$ cat src/rtl/fetch_unit_if.sv
// Fetch unit bus bundle: instruction-memory read port, redirect input,
// and the instruction output handshake toward the type decoder.
// master = fetch unit side, slave = memory/decoder/branch side.
interface fetch_unit_if;
  logic        mem_req;
  logic [31:0] mem_addr;
  logic        mem_rvalid;
  logic [31:0] mem_rdata;
  logic        redirect;
  logic [31:0] redirect_pc;
  logic        inst_valid;
  logic        inst_ready;
  logic [31:0] inst;
  logic [31:0] inst_pc;
  logic [6:0]  opcode;
  logic        fetch_err;

  modport master (
    output mem_req, mem_addr, inst_valid, inst, inst_pc, opcode, fetch_err,
    input  mem_rvalid, mem_rdata, redirect, redirect_pc, inst_ready
  );

  modport slave (
    input  mem_req, mem_addr, inst_valid, inst, inst_pc, opcode, fetch_err,
    output mem_rvalid, mem_rdata, redirect, redirect_pc, inst_ready
  );
endinterface

$ cat src/rtl/fetch_unit.sv
// Single-entry instruction fetch unit with one outstanding memory read.
// Optional memory-response watchdog enabled by defining FETCH_TIMEOUT_EN;
// without it WAIT/DRAIN wait indefinitely and fetch_err is tied low.
module fetch_unit #(
  parameter logic [31:0] RESET_PC       = 32'h0000_0000,
  parameter int unsigned TIMEOUT_CYCLES = 16
) (
  input logic       clk,
  input logic       rst,
  fetch_unit_if.master bus
);

`ifdef FETCH_TIMEOUT_EN
  typedef enum logic [2:0] {IDLE, REQ, WAIT, DRAIN, FULL, ERR} state_t;
  localparam int unsigned CW = $clog2(TIMEOUT_CYCLES + 1);
  logic [CW-1:0] cnt;
  logic          timeout;
`else
  typedef enum logic [2:0] {IDLE, REQ, WAIT, DRAIN, FULL} state_t;
`endif

  state_t      state, state_next;
  logic [31:0] pc, pc_next;
  logic [31:0] inst_q, inst_pc_q;
  logic [31:0] redirect_target;
  logic        load_inst;

  assign redirect_target = bus.redirect_pc & ~32'h0000_0003;

`ifdef FETCH_TIMEOUT_EN
  assign timeout = (state == WAIT || state == DRAIN) && !bus.mem_rvalid &&
                   (cnt == CW'(TIMEOUT_CYCLES - 1));
`endif

  // Next-state and next-pc selection; redirect always overrides pc
  always_comb begin
    state_next = state;
    pc_next    = pc;
    load_inst  = 1'b0;
    case (state)
      IDLE:  state_next = REQ;
      REQ:   state_next = bus.redirect ? DRAIN : WAIT;
      WAIT: begin
`ifdef FETCH_TIMEOUT_EN
        if (timeout) state_next = ERR;
        else
`endif
        if (bus.redirect) begin
          state_next = bus.mem_rvalid ? REQ : DRAIN;
        end else if (bus.mem_rvalid) begin
          state_next = FULL;
          load_inst  = 1'b1;
          pc_next    = pc + 32'd4;
        end
      end
      DRAIN: begin
`ifdef FETCH_TIMEOUT_EN
        if (timeout) state_next = ERR;
        else
`endif
        if (bus.mem_rvalid) state_next = REQ;
      end
      FULL: begin
        if (bus.redirect || bus.inst_ready) state_next = REQ;
      end
`ifdef FETCH_TIMEOUT_EN
      ERR:   state_next = ERR;
`endif
      default: state_next = IDLE;
    endcase
    if (bus.redirect) pc_next = redirect_target;
  end

  // State, pc and instruction register updates
  always_ff @(posedge clk) begin
    if (rst) begin
      state     <= IDLE;
      pc        <= RESET_PC;
      inst_q    <= '0;
      inst_pc_q <= '0;
    end else begin
      state <= state_next;
      pc    <= pc_next;
      if (load_inst) begin
        inst_q    <= bus.mem_rdata;
        inst_pc_q <= pc;
      end
    end
  end

`ifdef FETCH_TIMEOUT_EN
  // Watchdog: restart on entry to WAIT/DRAIN, count cycles without a response
  always_ff @(posedge clk) begin
    if (rst) begin
      cnt <= '0;
    end else if ((state_next == WAIT || state_next == DRAIN) && state_next != state) begin
      cnt <= '0;
    end else if ((state == WAIT || state == DRAIN) && !bus.mem_rvalid) begin
      cnt <= cnt + 1'b1;
    end
  end

  assign bus.fetch_err = (state == ERR);
`else
  assign bus.fetch_err = 1'b0;
`endif

  assign bus.mem_req    = (state == REQ);
  assign bus.mem_addr   = (state == REQ) ? pc : '0;
  assign bus.inst_valid = (state == FULL);
  assign bus.inst       = inst_q;
  assign bus.inst_pc    = inst_pc_q;
  assign bus.opcode     = inst_q[6:0];

endmodule

$ cat src/flat_wrapper.sv
// flat-port wrapper written by rule: the top's interface ports become plain ports
module fetch_unit_flat 
#(
  parameter logic [31:0] RESET_PC       = 32'h0000_0000,
  parameter int unsigned TIMEOUT_CYCLES = 16
)
  (clk, rst, bus_mem_req, bus_mem_addr, bus_inst_valid, bus_inst, bus_inst_pc, bus_opcode, bus_fetch_err, bus_mem_rvalid, bus_mem_rdata, bus_redirect, bus_redirect_pc, bus_inst_ready);
  fetch_unit_if bus_i ();
  input logic clk;
  input logic rst;
  output wire logic [$bits(bus_i.mem_req)-1:0] bus_mem_req;
  output wire logic [$bits(bus_i.mem_addr)-1:0] bus_mem_addr;
  output wire logic [$bits(bus_i.inst_valid)-1:0] bus_inst_valid;
  output wire logic [$bits(bus_i.inst)-1:0] bus_inst;
  output wire logic [$bits(bus_i.inst_pc)-1:0] bus_inst_pc;
  output wire logic [$bits(bus_i.opcode)-1:0] bus_opcode;
  output wire logic [$bits(bus_i.fetch_err)-1:0] bus_fetch_err;
  input wire logic [$bits(bus_i.mem_rvalid)-1:0] bus_mem_rvalid;
  input wire logic [$bits(bus_i.mem_rdata)-1:0] bus_mem_rdata;
  input wire logic [$bits(bus_i.redirect)-1:0] bus_redirect;
  input wire logic [$bits(bus_i.redirect_pc)-1:0] bus_redirect_pc;
  input wire logic [$bits(bus_i.inst_ready)-1:0] bus_inst_ready;
  assign bus_mem_req = bus_i.mem_req;
  assign bus_mem_addr = bus_i.mem_addr;
  assign bus_inst_valid = bus_i.inst_valid;
  assign bus_inst = bus_i.inst;
  assign bus_inst_pc = bus_i.inst_pc;
  assign bus_opcode = bus_i.opcode;
  assign bus_fetch_err = bus_i.fetch_err;
  assign bus_i.mem_rvalid = bus_mem_rvalid;
  assign bus_i.mem_rdata = bus_mem_rdata;
  assign bus_i.redirect = bus_redirect;
  assign bus_i.redirect_pc = bus_redirect_pc;
  assign bus_i.inst_ready = bus_inst_ready;
  fetch_unit #(.RESET_PC(RESET_PC), .TIMEOUT_CYCLES(TIMEOUT_CYCLES)) u_core (.clk(clk), .rst(rst), .bus(bus_i));
endmodule
$ cat config.mk
export PLATFORM = ihp-sg13g2
export DESIGN_NAME = fetch_unit_flat
export DESIGN_NICKNAME = d
export VERILOG_FILES = /design/src/rtl/fetch_unit_if.sv /design/src/rtl/fetch_unit.sv /design/src/flat_wrapper.sv
export SDC_FILE = /design/constraint.sdc
export NUM_CORES = 1
export LEC_CHECK = 0
export ABC_AREA = 1
export BUFFER_PORTS_ARGS = -buffer_cell sg13g2_buf_2
export CAP_MARGIN = 20
export CORE_MARGIN = 22
export CORE_UTILIZATION = 51
export DETAILED_ROUTE_END_ITERATION = 12
export GPL_ROUTABILITY_DRIVEN = 0
export PLACE_DENSITY_LB_ADDON = 0.15
export SETUP_SLACK_MARGIN = 0.02
export SLEW_MARGIN = 20
export SYNTH_ARGS = -nofsm -noshare
export SYNTH_HDL_FRONTEND = slang
export SYNTH_SLANG_ARGS = --single-unit
$ cat constraint.sdc
create_clock -name clk -period 2.65 [get_ports clk]
set_clock_uncertainty 0.05 [all_clocks]
set_input_delay 0.1325 -clock clk [delete_from_list [all_inputs] [get_ports clk]]
set_output_delay 0.1325 -clock clk [all_outputs]
set_load 0.01 [all_outputs]
==> results.sh, run 1 <==
export IMPL_outcome="finished, violations left"
export IMPL_violations="fanout limit"
export IMPL_die_area_um2=29700
export IMPL_relSlewSlack_pct=86.1
export IMPL_p_total_mw=3.13
export IMPL_crit_type="flop to flop"
export IMPL_worst_hold_path_type="primary input to flop"
export IMPL_routedWlPerCell_um=23.7
export IMPL_fin_hold_ws_ns=0.0102
export IMPL_mappedNetlistArea_um2=8390
export IMPL_detail_route_antenna_nets=0
export IMPL_fp_dieW_um=172
export IMPL_clock_latency_ns=0.33
export IMPL_fill_cells=695
export IMPL_dr_pass1_iters=4
export IMPL_maximum_number_of_pins_on_one_net_before_global_route_repair=17
export IMPL_commonest_cells_in_the_netlist="95 x dfrbpq_1, 94 x a21oi_1, 86 x inv_1"
export IMPL_htreeDepth=4
export IMPL_grtUsageTotal_pct=9.68
export IMPL_tightest_slew_ns=0.350
export IMPL_final_max_slew_violation_count=0
export IMPL_area_of_the_multi_input_gates_um2=2880
export IMPL_place_hpwl_um=16400
export IMPL_critical_path_startpoint_type="flop"
export IMPL_avgSynthCellArea_um2=15.2
export IMPL_post_detailed_routing_wire_length_um=21400
export IMPL_worst_ir_drop_vdd_mv=4.32
export IMPL_cts_tree="built"
export IMPL_crit_path_end_kind="flop"
export IMPL_final_layout_size_suffix_gt1_share_pct=21.7
export IMPL_synthFlopType="dfrbpq_1"
export IMPL_yosysUniqueCellTypes=21
export IMPL_tapcell_inserted=0
export IMPL_ff_latch_area_um2=4650
export IMPL_drtIter0Drc=252
export IMPL_antennaDiodeCount=0
export IMPL_power_per_cell_area_nw_per_um2=259
export IMPL_grt_antenna_before_repair=0
export IMPL_most_numerous_cell_in_the_yosys_netlist="dfrbpq_1"
export IMPL_period_minus_slack_ns=2.46
export IMPL_hold_violations=0
export IMPL_drv_fanout=1
export IMPL_synth_top_area_share_pct=55.5
export IMPL_cp_arrival_ns=2.62
export IMPL_numCtsBuffers=17
export IMPL_placementRows=33
export IMPL_clkSinkCount=95
export IMPL_sequential_area_share_after_synthesis_pct=55.5
export IMPL_share_of_the_core_filled_with_cells_in_the_final_layout_pct=75.7
export IMPL_most_area_consuming_cells_after_synthesis="dfrbpq_1 55%, a21oi_1 10%, o21ai_1 7.2%, inv_1 5.6%, buf_1 4.2%"
export IMPL_cp_slowest_cell="dfrbpq_1"
export IMPL_cap_violations=0
export IMPL_first_global_vias=4795
export IMPL_gr_total_overflow=0
export IMPL_initial_core_util_pct=52.5
export IMPL_port_buffers=167
export IMPL_post_route_design_area_um2=12100
export IMPL_most_common_cell_on_crit_path="nor3_2"
export IMPL_core_area_um2=16000
export IMPL_fin_setup_tns_ns=0
export IMPL_setup_viol_count_final=0
export IMPL_rsz0062_at_grt="false"
export IMPL_ioPinCount=175
export IMPL_avgViaCountPerCell=5.31
export IMPL_worst_setup_hold_path_clk_slew_ns=0.04
export IMPL_final_min_period_over_clock_period_pct=93.0
export IMPL_timing_critical_path_cells="nand2_2, nor3_2, nand4_1, nor3_2, nand4_1, buf_2, nor3_2, nand4_1, nor3_2, nand4_1, buf_4, nor3_2, inv_2, nor2_2, inv_2, nand2_1, nand3_1, a21oi_1"
export IMPL_cts_root_to_sink_buffers=2
export IMPL_nets=975
export IMPL_global_route_wire_length_before_repair_um=32300
export IMPL_required_ns=2.80
export IMPL_synthToLayoutAreaGrowth_pct=44.2
export IMPL_synth_area_leader_cell="dfrbpq_1"
export IMPL_critical_path_max_stage_delay_ns=0.20
export IMPL_max_clock_freq_mhz=406
export IMPL_place_area_um2=10600
export IMPL_root_buffer="buf_4"
export IMPL_power_leakage_nw=330
export IMPL_remaining_drc_errors=0
export IMPL_die_height_um=172
export IMPL_yosys_register_bits=95
export IMPL_synthesis_instances=553
export IMPL_timing_critical_path_fanout_max=5
export IMPL_detailroute_via_count=4805
export IMPL_synth_warning_count=1
stage by stage:
stage	std cells	setup WS (ns)
global route	905	0.0175
finish	905	0.186
CTS	900	0.0892
global placement	819	0.138
floorplan	651	0.470
detailed placement	819	-0.0368
cell type report:
cell class	instances	area share [%]
clock buffers	17	3.24
clock inverters	1	0.0450
inverters	89	4.05
multi-input cells	319	23.8
flip-flops and latches	95	38.5
tie cells	100	6.00
repair buffers	284	24.3
metal layers:
| layer | track usage, % | vias to the layer above | wire [µm] |
|---|---|---|---|
| Metal1 | - | 2515 | - |
| Metal2 | 27.0 | 2165 | 12300 |
| Metal3 | 13.4 | 125 | 8510 |
| Metal4 | 0.0314 | 0 | 567 |
| Metal5 | 0 | - | 0 |
cell usage in the layout (no fill, tap or decap):
cell type      count
a21oi_1           94
a221oi_1           4
a22oi_1           24
buf_1             52
buf_2            168
buf_4              2
buf_8             16
dfrbpq_1          95
dlygate4sd3_1     63
inv_1             87
inv_2              3
nand2_1           32
nand2_2            1
nand3_1           29
nand3b_1           1
nand4_1            7
nor2_1            47
nor2_2             1
nor3_1             4
nor3_2             5
nor4_1             1
o21ai_1           67
tiehi             95
tielo              5
xnor2_1            2
what timing repair did:
action,CTS,global route
hold endpoints to repair,60,2
pin swaps,2,2
setup buffers,2,3
hold buffers,61,2
gates resized for setup,0,0
gates cloned,0,0
endpoints found under the setup margin,4,6
power breakdown:
group,switching (mW),internal (mW)
Combinational,0.162,0.141
Clock,0.342,0.456
Sequential,0.0239,2.01
logic make-up after synthesis:
group           count (synthesis)  synth area share [%]
flops                          95                  55.5
other cells                     2                 0.173
simple gates                  128                  12.8
xor+xnor                        2                 0.346
compound gates                189                  21.2
buf+inv                       137                  9.99
state kept, by name, summed over array words and instances (netlist names):
signal,count
u_core.pc,30
u_core.bus.inst,32
u_core.bus.inst_pc,30
u_core.state,3
worst paths after layout:
kind,start,endpoint,slack (ns),depth (start not counted)
worst max-delay path,u_core.pc[3]$_SDFFE_PP0P_,u_core.pc[27]$_SDFFE_PP0P_,0.19,18
worst min-delay path,bus_redirect_pc[18],u_core.pc[18]$_SDFFE_PP0P_,0.01,3
worst max register to register,u_core.pc[3]$_SDFFE_PP0P_,u_core.pc[27]$_SDFFE_PP0P_,0.19,18
worst min register to register,u_core.bus.inst_pc[2]$_SDFFE_PP0P_,u_core.bus.inst_pc[2]$_SDFFE_PP0P_,0.24,2
critical path: cells and delay by family (launching register included):
family                 cells  cell delay (ns)
AOI/OAI and AO/OA          1             0.08
buffers and inverters      4             0.37
DFF                        1             0.20
and+or+nand+nor           13             1.61
Power figures use the tool's default switching activity.
==> run 2: changes to the inputs <==
--- a/config.mk
+++ b/config.mk
@@ -8,7 +8,6 @@
 export ABC_AREA = 1
 export BUFFER_PORTS_ARGS = -buffer_cell sg13g2_buf_2
 export CAP_MARGIN = 20
-export CORE_MARGIN = 22
 export CORE_UTILIZATION = 51
 export DETAILED_ROUTE_END_ITERATION = 12
 export GPL_ROUTABILITY_DRIVEN = 0
==> run 2 against run 1 <==
Net effect:
- the run still ends with fanout limit unresolved
- non-clock buffer count grew 1
- first-iteration DRC count is 7.5% higher
- sequential power hardly changed
- setup slack improved by 0.063 ns
- wire length down 4.2%
- global-route usage increased by 0.67 points
- combinational power about the same
- final area hardly changed
- cell count rose by 0.11%
- critical path depth down 1
- via count grew 0.85%
- maximum frequency rose by 2.6%
- critical path type unchanged
==> results.sh, run 2 (synthesis gave the netlist of run 1 again) <==
export IMPL_routedWlPerCell_um=22.6
export IMPL_post_detailed_routing_wire_length_um=20500
export IMPL_placementRows=33
export IMPL_tightest_slew_ns=0.310
export IMPL_timing_critical_path_cells="nand2_2, nor3_2, nand4_1, buf_2, nor3_2, nand4_1, nor3_2, nand4_1, buf_2, nor3_2, nand4_1, buf_2, nor3_2, nand3_1, nand2_1, nand3_1, a21oi_1"
export IMPL_worst_hold_path_type="primary input to flop"
export IMPL_cp_slowest_cell="nand4_1"
export IMPL_grt_antenna_before_repair=0
export IMPL_nets=976
export IMPL_avgViaCountPerCell=5.35
export IMPL_cap_violations=0
export IMPL_final_layout_size_suffix_gt1_share_pct=21.7
export IMPL_drtIter0Drc=271
export IMPL_power_leakage_nw=322
export IMPL_final_common_cell="buf_2"
export IMPL_die_height_um=163
export IMPL_area_of_the_multi_input_gates_um2=2880
export IMPL_place_area_um2=10600
export IMPL_timing_critical_path_fanout_max=5
export IMPL_clock_latency_ns=0.34
export IMPL_grtUsageTotal_pct=10.4
export IMPL_setup_viol_count_final=0
export IMPL_antennaDiodeCount=0
export IMPL_core_area_um2=15900
export IMPL_post_route_design_area_um2=12100
export IMPL_dr_pass1_iters=4
export IMPL_synthToLayoutAreaGrowth_pct=44.2
export IMPL_cp_arrival_ns=2.56
export IMPL_rsz0062_at_grt="false"
export IMPL_largest_register_ffs=32
export IMPL_relSlewSlack_pct=87.6
export IMPL_max_clock_freq_mhz=417
export IMPL_layout_common_cells="170 x buf_2, 95 x dfrbpq_1, 95 x tiehi"
export IMPL_required_ns=2.81
export IMPL_crit_path_end_kind="flop"
export IMPL_htreeDepth=4
export IMPL_crit_type="flop to flop"
export IMPL_place_inst=819
export IMPL_detailroute_via_count=4846
export IMPL_post_cts_resized_instances=0
export IMPL_cts_tree="built"
export IMPL_clkSinkCount=95
export IMPL_initial_core_util_pct=52.7
export IMPL_fill_cells=718
export IMPL_final_min_period_over_clock_period_pct=90.6
export IMPL_fin_cells=906
export IMPL_first_global_vias=4769
export IMPL_gr_total_overflow=0
export IMPL_violations="fanout limit"
export IMPL_tapcell_inserted=0
export IMPL_detail_route_antenna_nets=0
export IMPL_place_hpwl_um=15500
export IMPL_fp_dieW_um=163
export IMPL_final_max_slew_violation_count=0
export IMPL_critical_path_startpoint_type="flop"
export IMPL_root_buffer="buf_4"
export IMPL_critical_path_max_stage_delay_ns=0.22
export IMPL_power_per_cell_area_nw_per_um2=259
export IMPL_remaining_drc_errors=0
export IMPL_ioPinCount=175
export IMPL_most_common_cell_on_crit_path="nor3_2"
export IMPL_worst_setup_hold_path_clk_slew_ns=0.03
export IMPL_port_buffers=167
export IMPL_cts_root_to_sink_buffers=2
export IMPL_drv_fanout=1
export IMPL_fin_setup_tns_ns=0
export IMPL_hold_violations=0
export IMPL_die_area_um2=26700
export IMPL_p_total_mw=3.13
export IMPL_maximum_number_of_pins_on_one_net_before_global_route_repair=17
export IMPL_global_route_wire_length_before_repair_um=31500
export IMPL_ff_latch_area_um2=4650
export IMPL_share_of_the_core_filled_with_cells_in_the_final_layout_pct=76.0
export IMPL_outcome="finished, violations left"
export IMPL_worst_ir_drop_vdd_mv=3.27
export IMPL_numCtsBuffers=17
export IMPL_period_minus_slack_ns=2.40
run 2: cell count changes in the layout (fill, tap and decap cells not counted), sizes merged:
cell	before	now
buf	238	239
run 2: through the flow:
stage               worst slack (ns)  hold WS, ns
floorplan                      0.470        0.182
global placement               0.223        0.229
detailed placement            0.0580        0.231
CTS                           0.0472      0.00384
global route                  0.0571      0.00529
finish                         0.249       0.0188
run 2: worst paths after layout:
kind,endpoint,from,slack [ns],depth (start not counted)
setup / recovery,u_core.pc[28]$_SDFFE_PP0P_,u_core.pc[3]$_SDFFE_PP0P_,0.25,17
hold / removal,u_core.pc[8]$_SDFFE_PP0P_,bus_redirect_pc[8],0.02,3
setup reg to reg,u_core.pc[28]$_SDFFE_PP0P_,u_core.pc[3]$_SDFFE_PP0P_,0.25,17
hold reg to reg,u_core.bus.inst_pc[2]$_SDFFE_PP0P_,u_core.bus.inst_pc[2]$_SDFFE_PP0P_,0.24,2
run 2: per-layer routing:
metal / wire [µm] / part of all wire (%) / GRT usage [%]
Metal4: 903 / 4.4 / 0.224
Metal3: 8550 / 42 / 15.2
Metal5: 0 / 0 / 0
Metal2: 11000 / 54 / 27.4
run 2: critical path: cells and delay by family, from the launching register on:
family                 cells  cell delay (ns)
buffers and inverters      3             0.35
AND/OR/NAND/NOR           13             1.60
AO/OA/AOI/OAI              1             0.08
flip-flops                 1             0.20
run 2: cell type report:
type / instances / area share [%]
sequential: 95 / 38.5
timing repair buffer: 285 / 24.4
multi-input combinational: 319 / 23.8
tie: 100 / 6.00
inverter: 89 / 4.05
clock buffer: 17 / 3.24
clock inverter: 1 / 0.0450
run 2: power by group:
| group | switching (mW) | total [mW] | internal (mW) |
|---|---|---|---|
| Sequential | 0.0243 | 2.03 | 2.01 |
| Combinational | 0.160 | 0.300 | 0.140 |
| Clock | 0.345 | 0.801 | 0.456 |
| Total | 0.529 | 3.13 | 2.60 |
run 2: timing repair:
| action | in CTS | in global routing |
|---|---|---|
| setup buffers | 0 | 6 |
| endpoints found under the setup margin | 0 | 8 |
| hold buffers | 63 | 0 |
| endpoints found under the hold margin | 61 | 0 |
==> run 3: changes to the inputs <==
--- a/config.mk
+++ b/config.mk
@@ -8,7 +8,9 @@
 export ABC_AREA = 1
 export BUFFER_PORTS_ARGS = -buffer_cell sg13g2_buf_2
 export CAP_MARGIN = 20
-export CORE_UTILIZATION = 51
+export CELL_PAD_IN_SITES_DETAIL_PLACEMENT = 2
+export CELL_PAD_IN_SITES_GLOBAL_PLACEMENT = 2
+export CORE_UTILIZATION = 31
 export DETAILED_ROUTE_END_ITERATION = 12
 export GPL_ROUTABILITY_DRIVEN = 0
 export PLACE_DENSITY_LB_ADDON = 0.15
==> run 3 against run 2 <==
Net effect:
- largest cell class unchanged
- count of clock-buffer cells in the layout unchanged
- clock power increased by 69%
- first-iteration DRC count decreased by 4.8%
- the flow still finishes with violations (fanout limit)
- wire length increased by 18%
- via count decreased by 4.9%
- die area increased by 49%
- non-clock buffer count decreased by 24
- sequential share of layout area increased by 0.25 points
==> results.sh, run 3 (synthesis gave the netlist of run 1 again) <==
export IMPL_numCtsBuffers=17
export IMPL_crit_path_end_kind="flop"
export IMPL_worst_setup_hold_path_clk_slew_ns=0.03
export IMPL_tapcell_inserted=0
export IMPL_worst_ir_drop_vdd_mv=4.48
export IMPL_fin_cells=882
export IMPL_grt_antenna_before_repair=0
export IMPL_routedWlPerCell_um=27.4
export IMPL_final_min_period_over_clock_period_pct=92.1
export IMPL_timing_critical_path_cells="nand2_2, nor3_2, nand4_1, nor3_2, nand4_1, buf_2, nor3_2, nand4_1, buf_2, nor3_2, nand4_1, nor3_2, buf_2, nand3_1, nand2_1, nand3_1, a21oi_1"
export IMPL_cts_root_to_sink_buffers=2
export IMPL_crit_type="flop to flop"
export IMPL_period_minus_slack_ns=2.44
export IMPL_cp_delay_by_family_top="simple AND/OR/NAND/NOR gates"
export IMPL_core_area_um2=26700
export IMPL_grtUsageTotal_pct=8.04
export IMPL_worst_r2r_path_depth=17
export IMPL_worst_hold_path_type="primary input to flop"
export IMPL_port_buffers=167
export IMPL_drtIter0Drc=258
export IMPL_final_common_cell="buf_2"
export IMPL_critical_path_max_stage_delay_ns=0.23
export IMPL_setup_viol_count_final=0
export IMPL_cp_slowest_cell="nand4_1"
export IMPL_power_leakage_nw=961
export IMPL_setup_worst_path_start="u_core.pc[3]$_SDFFE_PP0P_"
export IMPL_place_area_um2=10600
export IMPL_holdCritStartpoint="bus_redirect_pc[4]"
export IMPL_violations="fanout limit"
export IMPL_ioPinCount=175
export IMPL_endpoint="u_core.pc[28]$_SDFFE_PP0P_"
export IMPL_cts_tree="built"
export IMPL_preCtsSetupSlack_ns=-0.0376
export IMPL_detail_route_antenna_nets=0
export IMPL_most_common_cell_on_crit_path="nor3_2"
export IMPL_final_setup_worst_slack_ns=0.208
export IMPL_critical_path_buf_inv_count=3
export IMPL_remaining_drc_errors=0
export IMPL_cp_arrival_ns=2.56
export IMPL_antennaDiodeCount=0
export IMPL_timing_critical_path_fanout_max=4
export IMPL_detailroute_via_count=4609
export IMPL_critical_path_reg2reg_startpoint="u_core.pc[3]$_SDFFE_PP0P_"
export IMPL_p_total_mw=3.66
export IMPL_post_route_design_area_um2=12000
export IMPL_global_route_wire_length_before_repair_um=36700
export IMPL_clock_latency_ns=0.30
export IMPL_initial_core_util_pct=31.4
export IMPL_die_height_um=200
export IMPL_cap_violations=0
export IMPL_maximum_number_of_pins_on_one_net_before_global_route_repair=17
export IMPL_root_buffer="buf_8"
export IMPL_layout_common_cells="171 x buf_2, 95 x dfrbpq_1, 95 x tiehi"
export IMPL_fp_dieW_um=200
export IMPL_final_layout_size_suffix_gt1_share_pct=22.4
export IMPL_critical_path_startpoint_type="flop"
export IMPL_avgViaCountPerCell=5.23
export IMPL_synthToLayoutAreaGrowth_pct=43.3
export IMPL_final_max_slew_violation_count=0
export IMPL_fin_setup_tns_ns=0
export IMPL_power_per_cell_area_nw_per_um2=305
export IMPL_wl_metal4_um=152
export IMPL_placementRows=43
export IMPL_relSlewSlack_pct=85.0
export IMPL_die_area_um2=39800
export IMPL_wirelength_metal2_um=14200
export IMPL_first_global_vias=5158
export IMPL_max_clock_freq_mhz=410
export IMPL_htreeDepth=4
export IMPL_largest_register_ffs=32
export IMPL_metal3_length_um=9750
export IMPL_outcome="finished, violations left"
export IMPL_place_hpwl_um=19100
export IMPL_nets=952
export IMPL_tightest_slew_ns=0.377
export IMPL_required_ns=2.77
export IMPL_timing_reg2reg_setup_slack_ns=0.21
export IMPL_gr_total_overflow=0
export IMPL_post_detailed_routing_wire_length_um=24100
export IMPL_clkSinkCount=95
export IMPL_hold_violations=0
export IMPL_crit_reg2reg_capture="u_core.pc[28]$_SDFFE_PP0P_"
export IMPL_dr_pass1_iters=4
export IMPL_cp_depth=17
export IMPL_drv_fanout=1
export IMPL_place_inst=821
[run 3: changes by cell type in the layout (fill, tap and decap cells not counted), sizes merged]
cell | before | now
buf | 239 | 244
dlygate4sd3 | 63 | 34
[run 3: where the power goes]
part	switching [mW]	total [mW]	internal, mW
clock	0.440	1.35	0.904
sequential	0.0252	2.04	2.01
combinational	0.162	0.280	0.118
total	0.627	3.66	3.03
[run 3: cell type report]
| type | count | area (µm²) |
|---|---|---|
| multi-input cells | 319 | 2880 |
| clock buffers | 17 | 749 |
| fillers | 1804 | 14700 |
| tie cells | 100 | 726 |
| flip-flops and latches | 95 | 4650 |
| inverters | 89 | 490 |
| repair buffers | 261 | 2510 |
| clock inverters | 1 | 5.44 |
[run 3: how the worst min path moves through the flow]
stage,to,slack [ns],depth (start not counted)
6_report,u_core.pc[4]$_SDFFE_PP0P_,0.02,3
3_3_place_gp,u_core.bus.inst_pc[2]$_SDFFE_PP0P_,0.23,2
4_1_cts,u_core.pc[3]$_SDFFE_PP0P_,0.006,3
3_5_place_dp,u_core.bus.inst_pc[29]$_SDFFE_PP0P_,0.23,2
2_1_floorplan,u_core.bus.inst[0]$_SDFFE_PP0P_,0.18,2
5_1_grt,u_core.pc[4]$_SDFFE_PP0P_,0.002,3
[run 3: repair_timing]
item                                   4_1_cts  5_1_grt
gates resized for setup                      0        0
setup buffers                                2        7
gates cloned                                 0        0
setup endpoints to repair                    6        8
hold buffers                                34        0
pin swaps                                    2        5
endpoints found under the hold margin       37        0
[run 3: stage by stage]
step                      hold slack [ns]  util [%]
after global routing              0.00177      45.1
final                              0.0176      45.1
after floorplan                     0.182         -
after detailed placement            0.235      39.9
after global placement              0.233      39.9
after CTS                         0.00583      44.8
[run 3: layer usage]
layer	GRT usage (%)	part of all wire, %
Metal2	21.5	59
Metal3	11.7	40
Metal4	0.0668	0.63
Metal5	0	0
[run 3: tightest hold or removal path: stages]
cell and delay, ns:
buf_2 0.06, o21ai_1 0.10, a221oi_1 0.04
